--- config.mk ---
export PLATFORM = ihp-sg13g2
export DESIGN_NAME = doorlock_entry_ctrl
export DESIGN_NICKNAME = d
export VERILOG_FILES = /design/src/rtl/doorlock_entry_ctrl.sv
export SDC_FILE = /design/constraint.sdc
export NUM_CORES = 1
export LEC_CHECK = 0
export BUFFER_PORTS_ARGS = -buffer_cell sg13g2_buf_2
export CORE_ASPECT_RATIO = 1.4
export CORE_MARGIN = 18
export CORE_UTILIZATION = 55
export DETAILED_ROUTE_END_ITERATION = 16
export MAX_ROUTING_LAYER = Metal4
export PLACE_DENSITY = 0.76
export SLEW_MARGIN = 25
export SYNTH_ARGS = -nofsm -noshare
export SYNTH_HDL_FRONTEND = slang
export SYNTH_SLANG_ARGS = --single-unit
--- constraint.sdc ---
create_clock -name CLK -period 2.3 [get_ports CLK]
set_input_delay 0.345 -clock CLK [delete_from_list [all_inputs] [get_ports CLK]]
set_output_delay 0.345 -clock CLK [all_outputs]
set_load 0.02 [all_outputs]
--- src/rtl/doorlock_entry_ctrl.sv ---
// Door-lock password entry controller: collects a 4-digit keypad code, checks it
// against a programmable password, and drives door-open, alarm, and FND mask outputs.
module doorlock_entry_ctrl #(
  parameter logic [15:0] DEFAULT_PW  = 16'h1234,
  parameter int unsigned OPEN_CYCLES = 8,
  parameter int unsigned LOCK_CYCLES = 16,
  parameter int unsigned MAX_FAIL    = 3
) (
  input  logic        CLK,
  input  logic        RESET_N,
  input  logic        key_valid,
  input  logic [3:0]  key_code,
  output logic [15:0] digit_mask,
  output logic        door_open,
  output logic        alarm,
  output logic [3:0]  fail_cnt
);

  localparam int unsigned TIMER_W = 32;
  localparam int unsigned CNT_W   = 3;
  localparam int unsigned FAIL_W  = 4;

  localparam logic [3:0] KEY_DIGIT_MAX = 4'h9;
  localparam logic [3:0] KEY_CLEAR     = 4'hA;
  localparam logic [3:0] KEY_ENTER     = 4'hB;
  localparam logic [3:0] KEY_PROG      = 4'hC;

  localparam logic [CNT_W-1:0]   CNT_FULL  = CNT_W'(4);
  localparam logic [TIMER_W-1:0] OPEN_LAST = TIMER_W'(OPEN_CYCLES - 1);
  localparam logic [TIMER_W-1:0] LOCK_LAST = TIMER_W'(LOCK_CYCLES - 1);
  localparam logic [FAIL_W-1:0]  FAIL_MAX  = FAIL_W'(MAX_FAIL);

  typedef enum logic [2:0] {
    S_IDLE    = 3'd0,
    S_ENTRY   = 3'd1,
    S_OPEN    = 3'd2,
    S_PROG    = 3'd3,
    S_LOCKOUT = 3'd4
  } state_t;

  state_t               state_q, state_d;
  logic [15:0]          pw_q, pw_d;
  logic [15:0]          buf_q, buf_d;
  logic [CNT_W-1:0]     cnt_q, cnt_d;
  logic [FAIL_W-1:0]    fail_q, fail_d;
  logic [TIMER_W-1:0]   timer_q, timer_d;
  logic [15:0]          mask_q, mask_d;
  logic                 door_q, door_d;
  logic                 alarm_q, alarm_d;

  logic                 is_digit;
  logic                 timer_done;
  logic [FAIL_W-1:0]    fail_inc;

  assign is_digit   = (key_code <= KEY_DIGIT_MAX);
  assign fail_inc   = fail_q + FAIL_W'(1);
  assign timer_done = ((state_q == S_OPEN)    && (timer_q == OPEN_LAST)) ||
                      ((state_q == S_LOCKOUT) && (timer_q == LOCK_LAST));

  // Next-state, buffer, password and failure-count logic
  always_comb begin
    state_d = state_q;
    pw_d    = pw_q;
    buf_d   = buf_q;
    cnt_d   = cnt_q;
    fail_d  = fail_q;

    case (state_q)
      S_IDLE, S_ENTRY, S_PROG: begin
        if (key_valid) begin
          if (is_digit) begin
            if (cnt_q < CNT_FULL) begin
              case (cnt_q)
                CNT_W'(0): buf_d[15:12] = key_code;
                CNT_W'(1): buf_d[11:8]  = key_code;
                CNT_W'(2): buf_d[7:4]   = key_code;
                default:   buf_d[3:0]   = key_code;
              endcase
              cnt_d = cnt_q + CNT_W'(1);
              if (state_q != S_PROG) begin
                state_d = S_ENTRY;
              end
            end
          end else if (key_code == KEY_CLEAR) begin
            cnt_d = '0;
            buf_d = '0;
            if (state_q != S_PROG) begin
              state_d = S_IDLE;
            end
          end else if ((key_code == KEY_ENTER) && (cnt_q == CNT_FULL)) begin
            cnt_d = '0;
            buf_d = '0;
            if (state_q == S_PROG) begin
              pw_d    = buf_q;
              state_d = S_IDLE;
            end else if (buf_q == pw_q) begin
              fail_d  = '0;
              state_d = S_OPEN;
            end else if (fail_inc >= FAIL_MAX) begin
              fail_d  = FAIL_MAX;
              state_d = S_LOCKOUT;
            end else begin
              fail_d  = fail_inc;
              state_d = S_IDLE;
            end
          end else if ((key_code == KEY_PROG) && (state_q == S_PROG)) begin
            cnt_d   = '0;
            buf_d   = '0;
            state_d = S_IDLE;
          end
        end
      end
      // A key landing on the expiry edge is dropped: expiry wins
      S_OPEN: begin
        if (timer_done) begin
          state_d = S_IDLE;
        end else if (key_valid && (key_code == KEY_PROG)) begin
          cnt_d   = '0;
          buf_d   = '0;
          state_d = S_PROG;
        end
      end
      S_LOCKOUT: begin
        if (timer_done) begin
          fail_d  = '0;
          state_d = S_IDLE;
        end
      end
      default: begin
        cnt_d   = '0;
        buf_d   = '0;
        state_d = S_IDLE;
      end
    endcase
  end

  // Timer restarts on every state change and only runs in timed states
  always_comb begin
    timer_d = '0;
    if ((state_d == state_q) && ((state_q == S_OPEN) || (state_q == S_LOCKOUT))) begin
      timer_d = timer_q + TIMER_W'(1);
    end
  end

  // Output values derived from the next state so they appear right after the sampling edge
  always_comb begin
    door_d  = (state_d == S_OPEN);
    alarm_d = (state_d == S_LOCKOUT);
    mask_d  = 16'hFFFF;
    case (state_d)
      S_OPEN:    mask_d = 16'hFFFF;
      S_LOCKOUT: mask_d = 16'h0000;
      default: begin
        case (cnt_d)
          CNT_W'(0): mask_d = 16'hFFFF;
          CNT_W'(1): mask_d = 16'h0FFF;
          CNT_W'(2): mask_d = 16'h00FF;
          CNT_W'(3): mask_d = 16'h000F;
          default:   mask_d = 16'h0000;
        endcase
      end
    endcase
  end

  always_ff @(posedge CLK or negedge RESET_N) begin
    if (!RESET_N) begin
      state_q <= S_IDLE;
      pw_q    <= DEFAULT_PW;
      buf_q   <= '0;
      cnt_q   <= '0;
      fail_q  <= '0;
      timer_q <= '0;
      mask_q  <= 16'hFFFF;
      door_q  <= 1'b0;
      alarm_q <= 1'b0;
    end else begin
      state_q <= state_d;
      pw_q    <= pw_d;
      buf_q   <= buf_d;
      cnt_q   <= cnt_d;
      fail_q  <= fail_d;
      timer_q <= timer_d;
      mask_q  <= mask_d;
      door_q  <= door_d;
      alarm_q <= alarm_d;
    end
  end

  assign digit_mask = mask_q;
  assign door_open  = door_q;
  assign alarm      = alarm_q;
  assign fail_cnt   = fail_q;

endmodule

; ---- Yosys cells after proc, flatten, opt, wreduce, memory -nomap -nowiden
; Cells that the tools add are included.
[classes]
n_addsub = 3
n_reduce_logical = 20
bitwise = 3
mux = 49
eq_ne = 34
magnitude_cmp = 3
[op_table]
columns = operator, count
row1 = two-way mux 16 bit, 8
row2 = two-way mux 3 bit, 22
row3 = one-hot mux 16 bit (4 select lines), 1
row4 = two-way mux 4 bit, 12
row5 = one-hot mux 16 bit (3 select lines), 1
row6 = AND reduction 7 bit, 5
row7 = adder 32 x 1 -> 32 bit (second input constant), 1
row8 = == test 32 x 3 -> 1 bit (second input constant), 1
row9 = == test 32 x 4 -> 1 bit (second input constant), 1
row10 = two-way mux 32 bit, 1
row11 = one-hot mux 16 bit (2 select lines), 1
row12 = == test 3 x 2 -> 1 bit (second input constant), 6
row13 = one-hot mux 3 bit (3 select lines), 2
row14 = == test 16 bit, 1
row15 = inequality test 2 bit (second input constant), 7
row16 = == test 4 bit (second input constant), 3
row17 = inequality test 3 x 2 -> 1 bit (second input constant), 4
row18 = == test 3 x 1 -> 1 bit (second input constant), 3
row19 = == test 3 bit (second input constant), 3
row20 = logical NOT 3 bit, 3
row21 = one-hot mux 4 bit (2 select lines), 1
row22 = logical AND 1 bit, 6
row23 = inequality test 3 bit (second input constant), 2
row24 = AND reduction 6 bit, 1
row25 = 12 further kinds, 16
[totals]
wordCells = 124
register_bits = 92
inputBits = 7
out_inout_bits = 22

; ---- Logic depth before layout (Yosys ltp)
; Gate-level depths: netlist (run 1).
[logic_depth]
depth_word = 13
ltp_mapped = 10
depth_no_buf = 8

; ---- Worst setup path after synthesis (run 1)
; Ideal clock, no wire load.
[synth_path]
path_type = input -> register
start = input key_code[2]
end = register buf_q[0]
n_path_buf = 3
t_arrival_ns = 1.483
setup_time_ns = 0.118
stages = 9
t_required_ns = 2.182
path_slack_ns = 0.699
path_cell_list = buf_4 > inv_1 > or4_1 > buf_1 > a221oi_1 > and4_1 > buf_1 > o21ai_1 > mux2_1
[synth_between]
elab_chain_len = 7
elab_cells_between_ends = 17
classes_between = order compare: 1 / eq/ne: 7 / mux: 5 / reduce/logical: 4
[synth_rtl]
columns = item, line
row1 = from (decl), 12  ; input logic [3:0] key_code,
row2 = == test 4 bit, 90  ; end else if ((key_code == KEY_ENTER) && (cnt_q == CNT_FULL)) begin
row3 = logical AND 1 bit, 90
row4 = two-way mux 16 bit, 90
row5 = two-way mux 16 bit, 84  ; end else if (key_code == KEY_CLEAR) begin
row6 = two-way mux 16 bit, 71  ; if (is_digit) begin
row7 = two-way mux 16 bit, 70  ; if (key_valid) begin
row8 = one-hot mux 16 bit (3 select lines), 68  ; case (state_q)
row9 = to (signal assigned), 179  ; buf_q <= buf_d;
row10 = to (decl), 43  ; logic [15:0] buf_q, buf_d;
; Parallel ways exist; a longest one is shown, timed or not. The select of a mux whose other input is x is not followed.
; A chain may end at the register's enable or synchronous reset.

; ---- Final worst setup path (run 1)
[layout_path]
start = register timer_q[0]
end = register timer_q[24]
[layout_between]
elab_chain_len = 8
elab_cells_between_ends = 12
classes_between = add/sub: 1 / eq/ne: 3 / mux: 4 / reduce/logical: 4
[layout_rtl]
columns = item, line
row1 = from (decl), 46  ; logic [TIMER_W-1:0] timer_q, timer_d;
row2 = from (signal assigned), 182  ; timer_q <= timer_d;
row3 = == test 32 x 3 -> 1 bit or == test 32 x 4 -> 1 bit (tied branches), "57, 58"
row4 = logical AND 1 bit (on tied branches), "57, 58"
row5 = logical OR 1 bit, 57  ; assign timer_done = ((state_q == S_OPEN) && (timer_q == OPEN_LAST)) ||
row6 = two-way mux 3 bit (on tied branches), "124, 115"
row7 = one-hot mux 3 bit (3 select lines), 68
row8 = == test 3 bit, 140  ; if ((state_d == state_q) && ((state_q == S_OPEN) || (state_q == S_LOCKOUT))) begin
row9 = logical AND 1 bit, 140
row10 = two-way mux 32 bit *, 140
row11 = net timer_d[24], 46
; The timed path passes the listed nets; every way through them passes the cells marked *.

==> flow_metrics.py, run 1 <==
metrics = {
    "sta": {
        "drv_fanout": 1,
        "period_share_pct": 84.20,
        "max_slew_margin_pct": 85.14,
        "max_freq_ghz": 0.5164,
        "finalClockSkew_ps": 4.468,
        "whs_ps": 233.8,
        "finalHoldViolCount": 0,
        "tightest_slew_ps": 372.7,
        "setup-violations-final": 0,
        "rsz0062_at_grt": "no",
        "tns_ps": 0,
        "report.final.slew_viol_count": 0,
        "period_needed_ps": 1937,
    },
    "cells_and_area": {
        "synthToLayoutAreaGrowth_pct": 6.605,
        "fillers": 683,
        "drive_gt1_share_pct": 10.94,
        "diodes": 0,
        "num-nets-final": 472,
        "stdcell_count": 466,
        "fin_area_um2": 7965,
    },
    "worst_setup_path": {
        "end_kind": "flip-flop",
        "worstPathMaxFanout": 7,
        "path_class": "reg2reg",
        "arrival_ps": 2150,
        "start_kind": "flip-flop",
        "required_ps": 2510,
    },
    "detailed_routing": {
        "dr_wl_metal3_um": 4555,
        "routed_wl_um": 11840,
        "drtAntennaViolNets": 0,
        "first_pass_iters": 4,
        "drt-metal2-wl_um": 6804,
        "dr_total_vias": 3081,
        "drcViolationCount": 0,
        "vias_per_cell": 6.612,
        "wl_per_cell_um": 25.41,
        "wl_metal4_um": 480,
        "first_iter_violations": 200,
    },
    "run": {
        "maxCapViolations": 0,
    },
    "synth": {
        "synth-seq-area-share_pct": 50.49,
        "ys_ff_latch": 77,
        "syn-mean-instance-area_um2": 17.34,
        "ys_warn_count": 1,
        "synth_area_um2": 7472,
        "synthCells": 431,
        "yosysUniqueCellTypes": 34,
    },
    "floorplanning": {
        "core_um2": 13330,
        "fp.dieArea_um2": 23390,
        "rows": 36,
        "dieWidth_um": 134.5,
        "tap-cell-count": 0,
        "initial_core_util_pct": 56.07,
        "ios": 29,
        "die_h_um": 173.9,
    },
    "clock_tree": {
        "htreeDepth": 4,
        "cts_setup_buffers": 0,
        "root_buffer": "buf_4",
        "cts_num_sinks": 77,
        "cts_buffer_depth": 2,
        "ctsHoldBuffers": 0,
        "post_cts_resized": 0,
        "tritoncts": "done",
        "insertion_delay_ps": 330,
        "numCtsBuffers": 17,
        "clkTransAtPathRegs_ps": 30,
    },
    "global_routing": {
        "grt_pass1_vias": 3077,
        "grt_max_degree": 17,
        "grt_pass1_wl_um": 19450,
        "antenna_found_initial": 0,
        "gr-total-overflow": 0,
        "grt_usage_pct": 10.16,
    },
    "power_and_ir_drop": {
        "peakVddDrop_v": 0.002970,
        "power_density_nw_per_um2": 501.1,
        "leakagePower_uw": 0.3784,
    },
    "place": {
        "placedCellCount": 446,
        "dp_hpwl_um": 9017,
        "port_buffers": 26,
        "place.gp.congestion": 0.5570,
        "place_area_um2": 7557,
    },
    "status": {
        "status": "finished with violations",
        "failed_checks": "max-fanout violations",
    },
    "worst_hold_path": {
        "hold_path_class": "in2async",
    },
}
where the power goes:
group	switching, uW	internal, uW
clock network	339	527
registers	118	2110
logic	508	390
critical path, stage by stage, from the launching register on:
cell      delay [ps]
dfrbpq_1         230
and4_1           250
and4_1           260
nand4_1          260
nor4_2           310
buf_1            180
nand4_1          150
xor2_1           130
nor2_2            50
cells by family after synthesis:
| logic type | count (synthesis) | synth area share [%] |
|---|---|---|
| AND/OR/NAND/NOR | 169 | 20.64 |
| flip-flops | 77 | 50.49 |
| buffers and inverters | 59 | 6.217 |
| AO/OA/AOI/OAI | 50 | 6.627 |
| XOR/XNOR | 47 | 9.131 |
| multiplexers | 28 | 6.800 |
| other | 1 | 0.09714 |
synth_stat cells, drive strengths merged:
master | count | share of area, %
nand3 | 15 | 1.8
nor3 | 4 | 0.49
a22oi | 6 | 0.87
mux2 | 28 | 6.8
xor2 | 31 | 6.0
tielo | 1 | 0.097
nand2b | 4 | 0.49
nor4 | 14 | 2.3
nand2 | 32 | 3.1
a21o | 4 | 0.68
inv | 21 | 1.5
and4 | 8 | 1.6
a221oi | 3 | 0.58
or2 | 10 | 1.2
and2 | 12 | 1.5
a21oi | 14 | 1.7
or3 | 1 | 0.17
dfrbpq | 77 | 50
nor2b | 5 | 0.61
nand3b | 2 | 0.34
nand4 | 9 | 1.3
and3 | 5 | 0.85
buf | 38 | 4.7
nor2 | 47 | 4.7
o21ai | 23 | 2.8
xnor2 | 16 | 3.1
or4 | 1 | 0.19
metal layers:
metal	vias to the layer above	share of wire [%]	track usage, %
Metal1	1566	-	-
Metal2	1430	57	20.24
Metal3	85	38	10.23
Metal4	0	4.1	0
Metal5	-	0	-
sequential cells by signal (all words and copies together), names as in the netlist:
register	count
timer_q	32
buf_q	16
pw_q	16
digit_mask	4
cnt_q	3
fail_cnt	2
state_q	2
alarm	1
door_open	1
metrics by stage:
stage | power (uW) | util, % | setup slack (ps)
6_report | 3992 | 59.78 | 363.4
3_5_place_dp | 3137 | 56.71 | 383.4
2_1_floorplan | 2903 | - | 698.8
3_3_place_gp | 3111 | 56.71 | 433.7
5_1_grt | 4167 | 59.78 | 234.2
4_1_cts | 4008 | 59.78 | 377.4
final cells by class:
class	count	area (um^2)	area share, %
Sequential cell	77	3772	47.36
Multi-Input combinational cell	294	3228	40.52
Timing Repair Buffer	52	428.2	5.376
Clock buffer	17	391.9	4.920
Inverter	21	114.3	1.435
Clock inverter	3	16.33	0.2050
Tie cell	2	14.52	0.1822
worst paths after layout:
path / from / end / slack [ps] / cells past startpoint
max: timer_q[0]$_DFF_PN0_ / timer_q[24]$_DFF_PN0_ / 360 / 8
min in group CLK: pw_q[2]$_DFFE_PN1P_ / pw_q[2]$_DFFE_PN1P_ / 290 / 2
max reg2reg: timer_q[0]$_DFF_PN0_ / timer_q[24]$_DFF_PN0_ / 360 / 8
max in group asynchronous: RESET_N / timer_q[29]$_DFF_PN0_ / 1430 / 4
min: RESET_N / state_q[1]$_DFF_PN0_ / 230 / 1
min reg2reg: pw_q[2]$_DFFE_PN1P_ / pw_q[2]$_DFFE_PN1P_ / 290 / 2
cell usage in the layout, fill, tap and decap left out, drive strengths merged, types with 9 or more instances in the layout:
cell type / n
dfrbpq: 77
buf: 69
nor2: 47
nand2: 32
xor2: 31
mux2: 28
inv: 24
o21ai: 23
xnor2: 16
nand3: 15
a21oi: 14
nor4: 14
and2: 12
or2: 10
nand4: 9
Power figures use the tool's default switching activity.
==> run 2, diff against run 1 <==
Clock period 2.3 ns to 1.8 ns, I/O delays scaled along.
==> run 2 against run 1 <==
The flow still finishes with violations (max-fanout violations). Flip-flop and latch count unchanged. Global-route usage increased by 0.44 points. Worst setup slack worse by 230 ps. Total power increased by 28%. Worst hold slack worse by 64 ps. Sequential share of layout area fell by 0.68 points. Maximum frequency rose by 16%. Clock-buffer cell count is the same. First-iteration DRC count increased by 18%. Via count grew 0.42%. Critical path depth decreased by 1.
==> flow_metrics.py, run 2 (synthesis results as in run 1) <==
metrics = {
    "worst_setup_path": {
        "critPathCapture": "timer_q[31]$_DFF_PN0_",
        "crit_start": "timer_q[17]$_DFF_PN0_",
        "rr_endpoint": "timer_q[31]$_DFF_PN0_",
        "cp.depth": 7,
        "crit_slowest_cell": "nor4_2",
        "end_kind": "flip-flop",
        "worstPathMaxFanout": 5,
        "start_kind": "flip-flop",
        "path_buf_inv": 0,
        "cp_common_cell": "nand4_1",
        "crit_family": "simple AND/OR/NAND/NOR gates",
        "reg2reg_from": "timer_q[17]$_DFF_PN0_",
        "cp_cell_sequence": "and2_1 -> and4_2 -> nand4_1 -> nor4_2 -> nand4_1 -> xor2_1 -> nor2_1",
        "path_class": "reg2reg",
        "r2r_cells": 7,
        "critical_path.max_stage_delay_ps": 310,
        "required_ps": 2020,
        "arrival_ps": 1880,
        "r2r_slack_ps": 130,
    },
    "cells_and_area": {
        "multi_input_area_um2": 3239,
        "final_util_pct": 60.65,
        "fin_area_um2": 8081,
        "regMostFlops": "timer_q",
        "top_regs": "timer_q x32, buf_q x16, pw_q x16",
        "drive_gt1_share_pct": 11.48,
        "num-nets-final": 485,
        "diodes": 0,
        "seqCellArea_um2": 3772,
        "synthToLayoutAreaGrowth_pct": 8.159,
        "mostFrequentLayoutCells": "dfrbpq_1, nor2_1, buf_1",
        "fillers": 686,
        "layout_commonest_cell": "dfrbpq_1",
        "largest_reg_flops": 32,
    },
    "floorplanning": {
        "fp.dieArea_um2": 23390,
        "dieWidth_um": 134.5,
        "initial_core_util_pct": 56.07,
        "die_h_um": 173.9,
        "tap-cell-count": 0,
        "rows": 36,
        "ios": 29,
        "core_um2": 13330,
    },
    "clock_tree": {
        "tritoncts": "done",
        "clkTransAtPathRegs_ps": 30,
        "cts_buffer_depth": 2,
        "insertion_delay_ps": 340,
        "cts_num_sinks": 77,
        "numCtsBuffers": 17,
        "root_buffer": "buf_4",
        "htreeDepth": 4,
    },
    "detailed_routing": {
        "drcViolationCount": 0,
        "first_pass_iters": 4,
        "wl_per_cell_um": 25.53,
        "routed_wl_um": 12230,
        "vias_per_cell": 6.459,
        "dr_total_vias": 3094,
        "drtAntennaViolNets": 0,
        "first_iter_violations": 236,
    },
    "power_and_ir_drop": {
        "switchingPower_uw": 1248,
        "leakagePower_uw": 0.3708,
        "internal_power_uw": 3874,
        "power_density_nw_per_um2": 633.9,
        "peakVddDrop_v": 0.006112,
        "power.share.combinational_pct": 22.4,
        "clockPowerShare_pct": 22.0,
        "switching_share_pct": 24.36,
        "sequentialPowerShare_pct": 55.6,
    },
    "global_routing": {
        "grt_pass1_wl_um": 20040,
        "grt_usage_pct": 10.61,
        "grt_max_degree": 17,
        "antenna_found_initial": 0,
        "gr-total-overflow": 0,
        "grt_pass1_vias": 3146,
    },
    "worst_hold_path": {
        "hold_path_class": "in2async",
    },
    "sta": {
        "tns_ps": 0,
        "rsz0062_at_grt": "no",
        "period_needed_ps": 1665,
        "drv_fanout": 1,
        "tightest_slew_ps": 377.1,
        "report.final.slew_viol_count": 0,
        "period_share_pct": 92.52,
        "finalHoldViolCount": 0,
        "setup-violations-final": 0,
        "max_slew_margin_pct": 84.96,
        "finalClockSkew_ps": 5.961,
        "max_freq_ghz": 0.6005,
        "whs_ps": 169.8,
    },
    "status": {
        "failed_checks": "max-fanout violations",
        "status": "finished with violations",
    },
    "place": {
        "port_buffers": 26,
        "place.gp.congestion": 0.5789,
        "dp_hpwl_um": 9436,
        "place_area_um2": 7648,
    },
    "run": {
        "maxCapViolations": 0,
    },
}
-- run 2: layer usage --
| layer | part of all wire, % | vias to the layer above | GRT usage [%] | wire length, um |
|---|---|---|---|---|
| Metal5 | 0 | - | - | 0 |
| Metal4 | 4.1 | 0 | 0.07800 | 505 |
| Metal3 | 39 | 104 | 10.59 | 4769 |
| Metal2 | 57 | 1389 | 21.16 | 6954 |
| Metal1 | - | 1601 | - | - |
-- run 2: power by group through the flow --
stage | logic, uW | registers [uW] | clock network, uW
4_1_cts | 1150 | 2850 | 1150
6_report | 1150 | 2850 | 1130
2_1_floorplan | 899 | 2810 | 0
3_3_place_gp | 1130 | 2870 | 0
3_5_place_dp | 1140 | 2880 | 0
5_1_grt | 1260 | 2880 | 1220
-- run 2: area by class of cell --
type,instances,share of cell area [%]
Inverter,21,1.414
Clock buffer,17,4.850
Multi-Input combinational cell,294,40.08
Timing Repair Buffer,65,6.601
Sequential cell,77,46.68
Clock inverter,3,0.2021
Tie cell,2,0.1796
-- run 2: per-stage QoR --
stage / setup slack, ps / power (uW) / cells
final: 134.6 / 5123 / 479
after global routing: 10.19 / 5363 / 479
after CTS: 126.6 / 5145 / 478
after detailed placement: 140.3 / 4020 / 458
after global placement: 90.40 / 3995 / 458
after floorplan: 207.4 / 3710 / 432
-- run 2: timing repair --
action | 4_1_cts | 5_1_grt
endpoints found under the hold margin | 0 | 0
gates resized for setup | 0 | 1
setup buffers | 0 | 1
setup endpoints to repair | 0 | 2
hold buffers | 0 | 0
-- run 2: how the worst min path moves through the flow --
stage / from / to / slack, ps / cells after the start
CTS: RESET_N / timer_q[22]$_DFF_PN0_ / 160 / 1
detailed placement: pw_q[5]$_DFFE_PN1P_ / pw_q[5]$_DFFE_PN1P_ / 290 / 2
finish: RESET_N / timer_q[24]$_DFF_PN0_ / 170 / 1
floorplan: pw_q[12]$_DFFE_PN1P_ / pw_q[12]$_DFFE_PN1P_ / 270 / 2
global route: RESET_N / timer_q[22]$_DFF_PN0_ / 150 / 1
global placement: pw_q[9]$_DFFE_PN1P_ / pw_q[9]$_DFFE_PN1P_ / 280 / 2
